===== config.mk =====
export PLATFORM = ihp-sg13g2
export DESIGN_NAME = rate_spike_encoder
export DESIGN_NICKNAME = d
export VERILOG_FILES = /design/src/rtl/snn_enc_pkg.sv /design/src/rtl/spike_phase_counter.sv /design/src/rtl/rate_spike_encoder.sv
export SDC_FILE = /design/constraint.sdc
export NUM_CORES = 1
export LEC_CHECK = 0
export BUFFER_PORTS_ARGS = -buffer_cell sg13g2_buf_2
export CORE_MARGIN = 22
export CORE_UTILIZATION = 66
export CTS_BUF_LIST = sg13g2_buf_2 sg13g2_buf_4 sg13g2_buf_8
export CTS_CLUSTER_DIAMETER = 40
export DETAILED_ROUTE_END_ITERATION = 7
export PLACE_DENSITY = 0.95
export RECOVER_POWER = 100
export SYNTH_ARGS = -nofsm -noshare
export SYNTH_HDL_FRONTEND = slang
export SYNTH_HIERARCHICAL = 1
export SYNTH_SLANG_ARGS = --single-unit

===== constraint.sdc =====
create_clock -name clk -period 3.07 [get_ports clk]
set_input_delay 0.4605 -clock clk [delete_from_list [all_inputs] [get_ports clk]]
set_output_delay 0.4605 -clock clk [all_outputs]
set_load 0.01 [all_outputs]

===== src/rtl/snn_enc_pkg.sv =====
// Shared definitions for the spike encoder path: encoder state encoding and
// the period code constants common with the intensity-to-period mapper.
package snn_enc_pkg;

    localparam int PERIOD_W = 8;
    localparam logic [PERIOD_W-1:0] SILENT_PERIOD = 8'd255;
    localparam int MIN_PERIOD_DEF = 2;

    typedef enum logic [1:0] {
        IDLE,
        LOAD,
        RUN,
        DONE
    } enc_state_t;

endpackage


===== src/rtl/spike_phase_counter.sv =====
// Per-train phase accumulator: counts enabled timesteps and fires when the
// phase reaches period-1, then wraps. Silent period holds phase at zero.
module spike_phase_counter
    import snn_enc_pkg::*;
(
    input  logic                clk,
    input  logic                rst,
    input  logic                clear_i,
    input  logic                en_i,
    input  logic [PERIOD_W-1:0] period_i,
    output logic                fire_o,
    output logic [PERIOD_W-1:0] phase_o
);

    logic [PERIOD_W-1:0] phase_q;
    logic [PERIOD_W-1:0] phase_d;
    logic                silent;

    assign silent  = (period_i == SILENT_PERIOD);
    // period_i is never below 1 while running, so the 8-bit subtract cannot wrap
    assign fire_o  = en_i && !silent && (phase_q == period_i - 8'd1);
    assign phase_o = phase_q;

    always_comb begin
        phase_d = phase_q;
        if (clear_i) begin
            phase_d = '0;
        end else if (en_i) begin
            if (fire_o || silent) begin
                phase_d = '0;
            end else begin
                phase_d = phase_q + 8'd1;
            end
        end
    end

    always_ff @(posedge clk or posedge rst) begin
        if (rst) begin
            phase_q <= '0;
        end else begin
            phase_q <= phase_d;
        end
    end

endmodule


===== src/rtl/rate_spike_encoder.sv =====
// Rate-coded spike train generator: one presentation window per accepted
// start, spike rate set by the captured period, spike count reported at end.
//
// state | meaning
// IDLE  | waiting for start; last spike_count held
// LOAD  | one settling cycle after capture, step_en ignored
// RUN   | counting timesteps, emitting spikes on phase wrap
// DONE  | one-cycle done pulse, back to IDLE
module rate_spike_encoder
    import snn_enc_pkg::*;
#(
    parameter int WIN_LEN    = 350,
    parameter int MIN_PERIOD = MIN_PERIOD_DEF,
    parameter int CNT_W      = 9
) (
    input  logic                clk,
    input  logic                rst,
    input  logic                start,
    input  logic [PERIOD_W-1:0] period_in,
    input  logic                step_en,
    input  logic                abort,
    output logic                spike,
    output logic                busy,
    output logic                done,
    output logic [CNT_W-1:0]    spike_count
);

    localparam int STEP_W = (WIN_LEN > 1) ? $clog2(WIN_LEN) : 1;
    localparam logic [STEP_W-1:0]   LAST_STEP = STEP_W'(WIN_LEN - 1);
    localparam logic [PERIOD_W-1:0] MIN_P     = PERIOD_W'(MIN_PERIOD);

    enc_state_t          state_q;
    logic                spike_q;
    logic                busy_q;
    logic                done_q;
    logic [CNT_W-1:0]    count_q;
    logic [STEP_W-1:0]   step_q;
    logic [PERIOD_W-1:0] period_q;

    logic [PERIOD_W-1:0] period_eff;
    logic                phase_clear;
    logic                phase_en;
    logic                fire;
    logic [PERIOD_W-1:0] dbg_phase_unused;

    always_comb begin
        period_eff = period_in;
        if (period_in == SILENT_PERIOD) begin
            period_eff = SILENT_PERIOD;
        end else if (period_in < MIN_P) begin
            period_eff = MIN_P;
        end
    end

    assign phase_clear = (state_q == IDLE) && start;
    // abort wins over step_en, so the phase must not advance on an abort cycle
    assign phase_en    = (state_q == RUN) && step_en && !abort;

    spike_phase_counter u_phase (
        .clk      (clk),
        .rst      (rst),
        .clear_i  (phase_clear),
        .en_i     (phase_en),
        .period_i (period_q),
        .fire_o   (fire),
        .phase_o  (dbg_phase_unused)
    );

    always_ff @(posedge clk or posedge rst) begin
        if (rst) begin
            state_q  <= IDLE;
            spike_q  <= 1'b0;
            busy_q   <= 1'b0;
            done_q   <= 1'b0;
            count_q  <= '0;
            step_q   <= '0;
            period_q <= '0;
        end else begin
            spike_q <= 1'b0;
            done_q  <= 1'b0;
            case (state_q)
                IDLE: begin
                    if (start) begin
                        period_q <= period_eff;
                        count_q  <= '0;
                        step_q   <= '0;
                        busy_q   <= 1'b1;
                        state_q  <= LOAD;
                    end
                end
                LOAD: begin
                    if (abort) begin
                        busy_q  <= 1'b0;
                        state_q <= IDLE;
                    end else begin
                        state_q <= RUN;
                    end
                end
                RUN: begin
                    if (abort) begin
                        busy_q  <= 1'b0;
                        state_q <= IDLE;
                    end else if (step_en) begin
                        spike_q <= fire;
                        if (fire && (count_q != {CNT_W{1'b1}})) begin
                            count_q <= count_q + 1'b1;
                        end
                        step_q <= step_q + 1'b1;
                        if (step_q == LAST_STEP) begin
                            busy_q  <= 1'b0;
                            done_q  <= 1'b1;
                            state_q <= DONE;
                        end
                    end
                end
                DONE: begin
                    state_q <= IDLE;
                end
                default: begin
                    state_q <= IDLE;
                end
            endcase
        end
    end

    assign spike       = spike_q;
    assign busy        = busy_q;
    assign done        = done_q;
    assign spike_count = count_q;

endmodule


==> results of run 1 <==
cell type report:
type	instances	area share, %
multi-input cells	220	48.1
inverters	26	2.96
repair buffers	38	6.14
flip-flops and latches	39	39.9
clock inverters	1	0.114
clock buffers	9	2.73
registers in the layout (all words and copies together) (netlist names):
| signal | count |
|---|---|
| busy | 1 |
| done | 1 |
| period_q | 8 |
| spike | 1 |
| spike_count | 9 |
| state_q | 2 |
| step_q | 9 |
| u_phase/phase_o | 8 |
path summary, 6_finish.rpt:
path                       depth (start not counted)  slack (ns)        endpoint      startpoint
max                                               13        0.55  spike_count[0]         step_en
min                                                2        0.34  spike_count[6]  spike_count[6]
max reg2reg                                       12        0.76  spike_count[0]      state_q[1]
min reg2reg                                        2        0.34  spike_count[6]  spike_count[6]
max in group asynchronous                          5        1.83     period_q[4]             rst
min in group asynchronous                          2        0.46           spike             rst
layer usage:
layer	vias up	global-route usage, %	routed length [um]	share of wire, %
Metal4	0	0.118	650	7.7
Metal5	-	0	0	0
Metal3	127	10.9	3400	40
Metal2	1065	20.6	4390	52
Metal1	1170	-	-	-
cells in the mapped netlist (all sizes together):
| cell | count | area, um2 |
|---|---|---|
| mux2 | 11 | 200 |
| and4 | 7 | 103 |
| or3 | 3 | 38.1 |
| nor4 | 5 | 65.3 |
| xor2 | 5 | 72.6 |
| dfrbpq | 39 | 1910 |
| buf | 11 | 145 |
| nor2 | 18 | 134 |
| nand3b | 2 | 25.4 |
| and3 | 9 | 114 |
| a221oi | 11 | 160 |
| o21ai | 31 | 281 |
| nor2b | 7 | 67.1 |
| nand2 | 17 | 127 |
| nor3 | 15 | 143 |
| inv | 26 | 149 |
| and2 | 6 | 54.4 |
| a21o | 5 | 63.5 |
| or2 | 9 | 81.6 |
| nand2b | 10 | 96.2 |
| a22oi | 11 | 119 |
| a21oi | 9 | 81.6 |
| xnor2 | 3 | 43.5 |
| nand4 | 8 | 87.1 |
| nand3 | 16 | 145 |
| or4 | 2 | 29.0 |
worst reg2reg max path, stage by stage (launching register included):
cell	delay, ns
dfrbpq_1	0.19
nor2b_2	0.12
nand2_1	0.15
inv_1	0.10
inv_1	0.06
a221oi_1	0.10
nand4_1	0.18
or3_1	0.28
nor2_1	0.16
and2_1	0.16
a21oi_1	0.14
nor3_1	0.34
mux2_1	0.23
metrics by stage:
stage | setup slack [ns] | instance area [um2] | utilization (%)
finish | 0.549 | 4780 | 73.0
floorplan | 0.981 | 4540 | -
CTS | 0.794 | 4850 | 74.0
global placement | 0.721 | 4710 | 71.9
detailed placement | 0.588 | 4710 | 71.9
global route | 0.335 | 4780 | 73.0
kinds of logic after synthesis:
| kind of cell | after synthesis |
|---|---|
| AND/OR/NAND/NOR | 134 |
| AO/OA/AOI/OAI | 67 |
| flip-flops | 39 |
| buffers and inverters | 37 |
| multiplexers | 11 |
| XOR/XNOR | 8 |
cell usage in the layout, fill, tap and decap left out, types with 8 or more instances in the layout:
| cell type | netlist | layout |
|---|---|---|
| o21ai_1 | 31 | 31 |
| nand2b_1 | 9 | 10 |
| dfrbpq_1 | 39 | 39 |
| nand4_1 | 8 | 8 |
| a221oi_1 | 11 | 11 |
| and3_1 | 9 | 9 |
| a21oi_1 | 9 | 9 |
| a22oi_1 | 11 | 11 |
| nand2_1 | 16 | 17 |
| nor2_1 | 17 | 18 |
| nor3_1 | 14 | 15 |
| nand3_1 | 16 | 16 |
| inv_1 | 24 | 27 |
| buf_2 | 2 | 10 |
| buf_4 | 4 | 9 |
| buf_1 | 3 | 28 |
| or2_1 | 9 | 9 |
| mux2_1 | 11 | 11 |
power groups by stage:
stage	Sequential, mW	Combinational (mW)	Clock, mW
CTS	0.831	0.329	0.228
finish	0.832	0.327	0.222
floorplan	0.822	0.268	0
global placement	0.834	0.311	0
global route	0.838	0.361	0.246
detailed placement	0.839	0.325	0
==> flow_metrics.tcl, run 1 <==
set metrics [dict create \
    drt_iter0_markers 174 \
    multi_input_area_um2 2300 \
    clock_path_buffers 2 \
    portBuffers 24 \
    routedWlPerCell_um 25.3 \
    cts_sinks 39 \
    syn-instance-count 296 \
    path_buf_inv 3 \
    synth_xor_area_share_pct 2.56 \
    syn_avg_cell_area_um2 15.3 \
    fmax_mhz 397 \
    grt_max_degree 9 \
    whs_ns 0.340 \
    tns_ns 0 \
    via_count 2362 \
    overflow 0 \
    first_global_vias 2282 \
    synthMuxAreaShare_pct 4.40 \
    power_mw 1.38 \
    io_pins 25 \
    synth-seq-cells 39 \
    fin_nets 347 \
    tightest_slew_ns 0.354 \
    synth_comb_area_leader "simple AND/OR/NAND/NOR gates" \
    relSlewSlack_pct 85.9 \
    crit_top_cell "inv_1" \
    core_region_area_um2 6550 \
    dr.pass1.iters 4 \
    postCtsSetupRepairBufs 0 \
    cts_tree "built" \
    period_share_pct 82.1 \
    die_w_um 127 \
    path_clk_slew_ns 0.04 \
    clockPowerShare_pct 16.1 \
    skew_ns 0.00457 \
    crit_chain "buf_1, nor2b_1, nand2_1, inv_1, inv_1, a221oi_1, nand4_1, or3_1, nor2_1, and2_1, a21oi_1, nor3_1, mux2_1" \
    synth_compound_area_share_pct 15.5 \
    dp.cells 323 \
    gp_congestion 0.492 \
    regArea_um2 1910 \
    status "finished, final reports clean" \
    worstSetupStartpointType "input pin" \
    netlist_area_um2 4540 \
    drc 0 \
    end_kind "flip-flop" \
    required_ns 3.18 \
    ctsHoldBuffers 0 \
    taps 0 \
    cp_top_family "simple AND/OR/NAND/NOR gates" \
    synthToLayoutAreaGrowth_pct 5.44 \
    antenna_found_initial 0 \
    hold_viol_final 0 \
    dieArea_um2 16100 \
    p_sw_mw 0.354 \
    combPwrFrac_pct 23.7 \
    initial_core_util_pct 69.2 \
    cap_violations 0 \
    hp-class "reg2reg" \
    crit_arrival_ns 2.63 \
    antenna_cells 0 \
    htreeDepth 3 \
    yosysSeqAreaShare_pct 42.1 \
    yosysUniqueCellTypes 38 \
    ctsResizeCount 0 \
    drv_fanout 0 \
    slew_violations 0 \
    cts_buffers 9 \
    leakagePower_nw 134 \
    ant_nets 0 \
    sequentialPowerShare_pct 60.2 \
    crit_slowest_cell "nor3_1" \
    place_hpwl_mm 6.45 \
    internal-power_mw 1.03 \
    powerDensity_nw_per_um2 289 \
    rsz0062_at_grt "false" \
    rows 21 \
    setup_viol 0 \
    drive_gt1_share_pct 6.31 \
    clock_latency_ns 0.22 \
    stdcell_count 333 \
    synthSimpleGateAreaFrac_pct 28.9 \
    syn_nets 309 \
    grtUsageTotal_pct 7.61 \
    n_fill_cell 305 \
    grt_pass1_wl_mm 13.8 \
    ir_drop_mv 2.20 \
    cts_root_buffer "buf_4" \
    fp.dieH_um 127 \
    p_sw_share_pct 25.7 \
    min_period_ns 2.52 \
    worst-path-max-fanout 8 \
    avgViaCountPerCell 7.09 \
    path_class "in2reg" \
    wirelength_mm 8.44 \
    ys.warnings.count 4 \
    slowest_delay_ns 0.34 \
]
Note: power is estimated with default switching activity, not from simulation.
==> run 2: changes to the inputs <==
- CORE_UTILIZATION: 66 -> 55
- PLACE_DENSITY: 0.95 -> 0.88
- clock period: 3.07 -> 2.16 ns (I/O delays scaled with it)
==> run 2 against run 1 <==
Compared with the run above:
- clock power rose by 41%
- setup slack got worse by 0.30 ns
- register-to-register slack lost 0.51 ns
- final cell count rose by 0.60%
- sequential share of layout area down 0.23 points
- via count shrank 3.5%
- wire length down 4.5%
- largest cell class unchanged
- highest routed layer unchanged
- combinational power increased by 42%
- global-route usage fell by 1.2 points
- clock skew rose by 0.0028 ns
==> flow_metrics.tcl, run 2 (synthesis gave the netlist of run 1 again) <==
set metrics [dict create \
    path_class "reg2reg" \
    ctsHoldBuffers 0 \
    final_common_cell "dfrbpq_1" \
    reg2reg_slack_ns 0.25 \
    io_pins 25 \
    fmax_mhz 524 \
    wirelength_mm 8.06 \
    taps 0 \
    drive_gt1_share_pct 7.46 \
    first_global_vias 2252 \
    rsz0062_at_grt "false" \
    htreeDepth 3 \
    gp_congestion 0.478 \
    relSlewSlack_pct 87.9 \
    cap_violations 0 \
    cts_root_buffer "buf_4" \
    crit_arrival_ns 2.02 \
    worstSetupStartpointType "flip-flop" \
    hp-class "in2reg" \
    avgViaCountPerCell 6.80 \
    grtUsageTotal_pct 6.43 \
    min_period_ns 1.91 \
    portBuffers 24 \
    hold_viol_final 0 \
    ant_nets 0 \
    fin_nets 349 \
    required_ns 2.27 \
    initial_core_util_pct 57.5 \
    drv_fanout 0 \
    path_clk_slew_ns 0.05 \
    period_share_pct 88.4 \
    cts_buffers 9 \
    overflow 0 \
    antenna_found_initial 0 \
    place_hpwl_mm 6.09 \
    tns_ns 0 \
    end_kind "flip-flop" \
    slew_violations 0 \
    grt_pass1_wl_mm 13.3 \
    cts_tree "built" \
    powerDensity_nw_per_um2 407 \
    core_region_area_um2 7890 \
    tightest_slew_ns 0.304 \
    leakagePower_nw 217 \
    whs_ns 0.258 \
    cts_sinks 39 \
    postCtsSetupRepairBufs 0 \
    rows 23 \
    via_count 2279 \
    synthToLayoutAreaGrowth_pct 6.04 \
    routedWlPerCell_um 24.1 \
    status "finished, final reports clean" \
    clock_latency_ns 0.23 \
    dieArea_um2 18200 \
    worst-path-max-fanout 7 \
    mostFrequentLayoutCells "dfrbpq_1, o21ai_1, buf_1" \
    grt_max_degree 9 \
    ctsResizeCount 0 \
    skew_ns 0.00737 \
    die_w_um 135 \
    drc 0 \
    ir_drop_mv 3.34 \
    fp.dieH_um 135 \
    setup_viol 0 \
    drt_iter0_markers 298 \
    dr.pass1.iters 4 \
    clock_path_buffers 2 \
    antenna_cells 0 \
]
-- run 2: changes by cell type in the layout (fill, tap and decap cells not counted), sizes merged --
cell	before	now
buf	47	49
-- run 2: layout make-up --
class	instances	area, um2
multi-input combinational	220	2310
fill	403	3080
inverter	26	143
sequential	39	1910
clock inverter	1	5.44
timing repair buffer	40	312
clock buffer	9	131
-- run 2: per-stage QoR --
stage | cell area (um2) | instances | worst slack, ns | total power [mW] | util (%)
finish | 4810 | 335 | 0.251 | 1.96 | 61.0
global route | 4810 | 335 | 0.110 | 2.05 | 61.0
CTS | 4860 | 335 | 0.270 | 1.96 | 61.7
detailed placement | 4730 | 325 | 0.0829 | 1.65 | 59.9
global placement | 4730 | 325 | 0.169 | 1.63 | 59.9
floorplan | 4540 | 296 | 0.191 | 1.55 | -
-- run 2: path summary, 6_finish.rpt --
path                                startpoint        endpoint  depth (start not counted)
worst max-delay path               period_q[0]  spike_count[0]                          9
worst min-delay path                     abort      state_q[1]                          2
worst max register to register     period_q[0]  spike_count[0]                          9
worst min register to register  spike_count[6]  spike_count[6]                          2
max in group asynchronous                  rst     period_q[5]                          4
min in group asynchronous                  rst           spike                          2
-- run 2: critical path, stage by stage (launching register included) --
cell      delay, ns
dfrbpq_1       0.23
or3_1          0.24
nor4_1         0.17
mux2_1         0.22
or3_1          0.17
nor2_1         0.09
and2_1         0.13
a21oi_1        0.13
nor3_2         0.22
mux2_1         0.21
-- run 2: routing by layer --
layer | wire [um] | GRT usage (%) | vias to the layer above
Metal5 | 0 | 0 | -
Metal4 | 331 | 0 | 0
Metal3 | 3310 | 9.08 | 66
Metal2 | 4420 | 17.8 | 1038
Metal1 | - | - | 1175
-- run 2: power by group --
group | switching (mW) | internal (mW) | total, mW
sequential | 0.0893 | 1.09 | 1.18
combinational | 0.249 | 0.215 | 0.464
clock | 0.160 | 0.154 | 0.314
total | 0.498 | 1.46 | 1.96
==> run 3: changes to the inputs <==
- CORE_UTILIZATION: 55 -> 61
- PLACE_DENSITY: 0.88 -> 0.92
- clock period: 2.16 -> 1.8 ns (I/O delays scaled with it)
==> run 3 against run 2 <==
Compared with the run above:
- wire length fell by 3.3%
- global-route usage increased by 0.12 points
- sequential power increased by 19%
- sequential cell count did not move
- fmax rose by 15%
- first-iteration DRC count decreased by 48%
- critical path type unchanged
- critical endpoint is now spike_count[1]
- final cell count up 1.8%
- sequential share of layout area shrank 0.59 points
==> flow_metrics.tcl, run 3 (synthesis gave the netlist of run 1 again) <==
set metrics [dict create \
    combPwrFrac_pct 24.0 \
    gp_congestion 0.519 \
    postCtsSetupRepairBufs 0 \
    overflow 0 \
    clock_path_buffers 2 \
    clock_latency_ns 0.23 \
    htreeDepth 3 \
    status "finished, final reports clean" \
    antenna_found_initial 0 \
    ctsResizeCount 0 \
    dp.cells 331 \
    io_pins 25 \
    layout_setup_ws_ns 0.147 \
    final_area_um2 4880 \
    initial_core_util_pct 63.5 \
    hp-class "in2reg" \
    dieArea_um2 17000 \
    internal-power_mw 1.76 \
    drt_iter0_markers 156 \
    slew_violations 0 \
    worst-path-max-fanout 5 \
    min_period_ns 1.65 \
    drive_gt1_share_pct 8.50 \
    final_common_cell "dfrbpq_1" \
    dpl_cell_area_um2 4790 \
    cts_sinks 39 \
    post-place-ws_ns 0.00300 \
    skew_ns 0.00437 \
    p_sw_share_pct 25.0 \
    grtUsageTotal_pct 6.55 \
    portBuffers 24 \
    mostFrequentLayoutCells "dfrbpq_1, buf_1, o21ai_1" \
    cts_root_buffer "buf_4" \
    fmax_mhz 605 \
    cts_buffers 9 \
    powerDensity_nw_per_um2 480 \
    antenna_cells 0 \
    tns_ns 0 \
    tightest_slew_ns 0.321 \
    final_util_pct 68.4 \
    routedWlPerCell_um 22.9 \
    ir_drop_mv 4.65 \
    stdcell_count 341 \
    clockPowerShare_pct 15.8 \
    period_share_pct 91.9 \
    sequentialPowerShare_pct 60.2 \
    place_hpwl_mm 6.08 \
    end_kind "flip-flop" \
    path_class "reg2reg" \
    via_count 2282 \
    hold_viol_final 0 \
    dr.pass1.iters 4 \
    first_global_vias 2241 \
    power_mw 2.35 \
    rows 22 \
    wirelength_mm 7.80 \
    drv_fanout 0 \
    whs_ns 0.215 \
    synthToLayoutAreaGrowth_pct 7.64 \
    drc 0 \
    required_ns 1.91 \
    grt_max_degree 9 \
    setup_viol 0 \
    fin_nets 355 \
    avgViaCountPerCell 6.69 \
    ant_nets 0 \
    path_clk_slew_ns 0.04 \
    die_w_um 130 \
    leakagePower_nw 165 \
    taps 0 \
    cap_violations 0 \
    crit_arrival_ns 1.76 \
    fp.dieH_um 130 \
    grt_pass1_wl_mm 13.1 \
    worstSetupStartpointType "flip-flop" \
    cts_tree "built" \
    ctsHoldBuffers 0 \
    rsz0062_at_grt "false" \
    core_region_area_um2 7150 \
    p_sw_mw 0.587 \
    relSlewSlack_pct 87.2 \
]
## run 3: power by group through the flow
stage	clock network, mW	logic, mW	registers [mW]
6_report	0.370	0.563	1.41
5_1_grt	0.406	0.625	1.43
4_1_cts	0.378	0.558	1.41
3_5_place_dp	0	0.557	1.43
3_3_place_gp	0	0.538	1.42
2_1_floorplan	0	0.460	1.40
## run 3: layout make-up
cell class                 instances  area (um2)
timing repair buffer              46         354
inverter                          26         154
clock inverter                     1        5.44
clock buffer                       9         131
sequential                        39        1910
fill                             352        2260
multi-input combinational        220        2330
## run 3: worst max-delay path: stages (launching register included)
cell	delay (ns)
dfrbpq_1	0.21
or3_1	0.19
nor4_1	0.14
mux2_1	0.22
or3_1	0.17
nor2_2	0.06
and2_1	0.12
a21oi_2	0.10
nor3_2	0.13
buf_1	0.14
o21ai_1	0.07
## run 3: metal layers
metal,global-route usage (%),share of wire [%],wire [um]
Metal5,0,0,0
Metal2,17.0,51,3970
Metal4,0.244,3.6,280
Metal3,9.88,46,3550
## run 3: path summary, 6_finish.rpt
kind / start / endpoint / slack (ns) / cells after the start
setup / recovery: period_q[1] / spike_count[1] / 0.15 / 10
hold / removal: period_in[1] / period_q[1] / 0.22 / 3
setup reg to reg: period_q[1] / spike_count[1] / 0.15 / 10
hold reg to reg: spike_count[6] / spike_count[6] / 0.33 / 2
max in group asynchronous: rst / period_q[4] / 1.00 / 4
min in group asynchronous: rst / spike_count[7] / 0.37 / 2
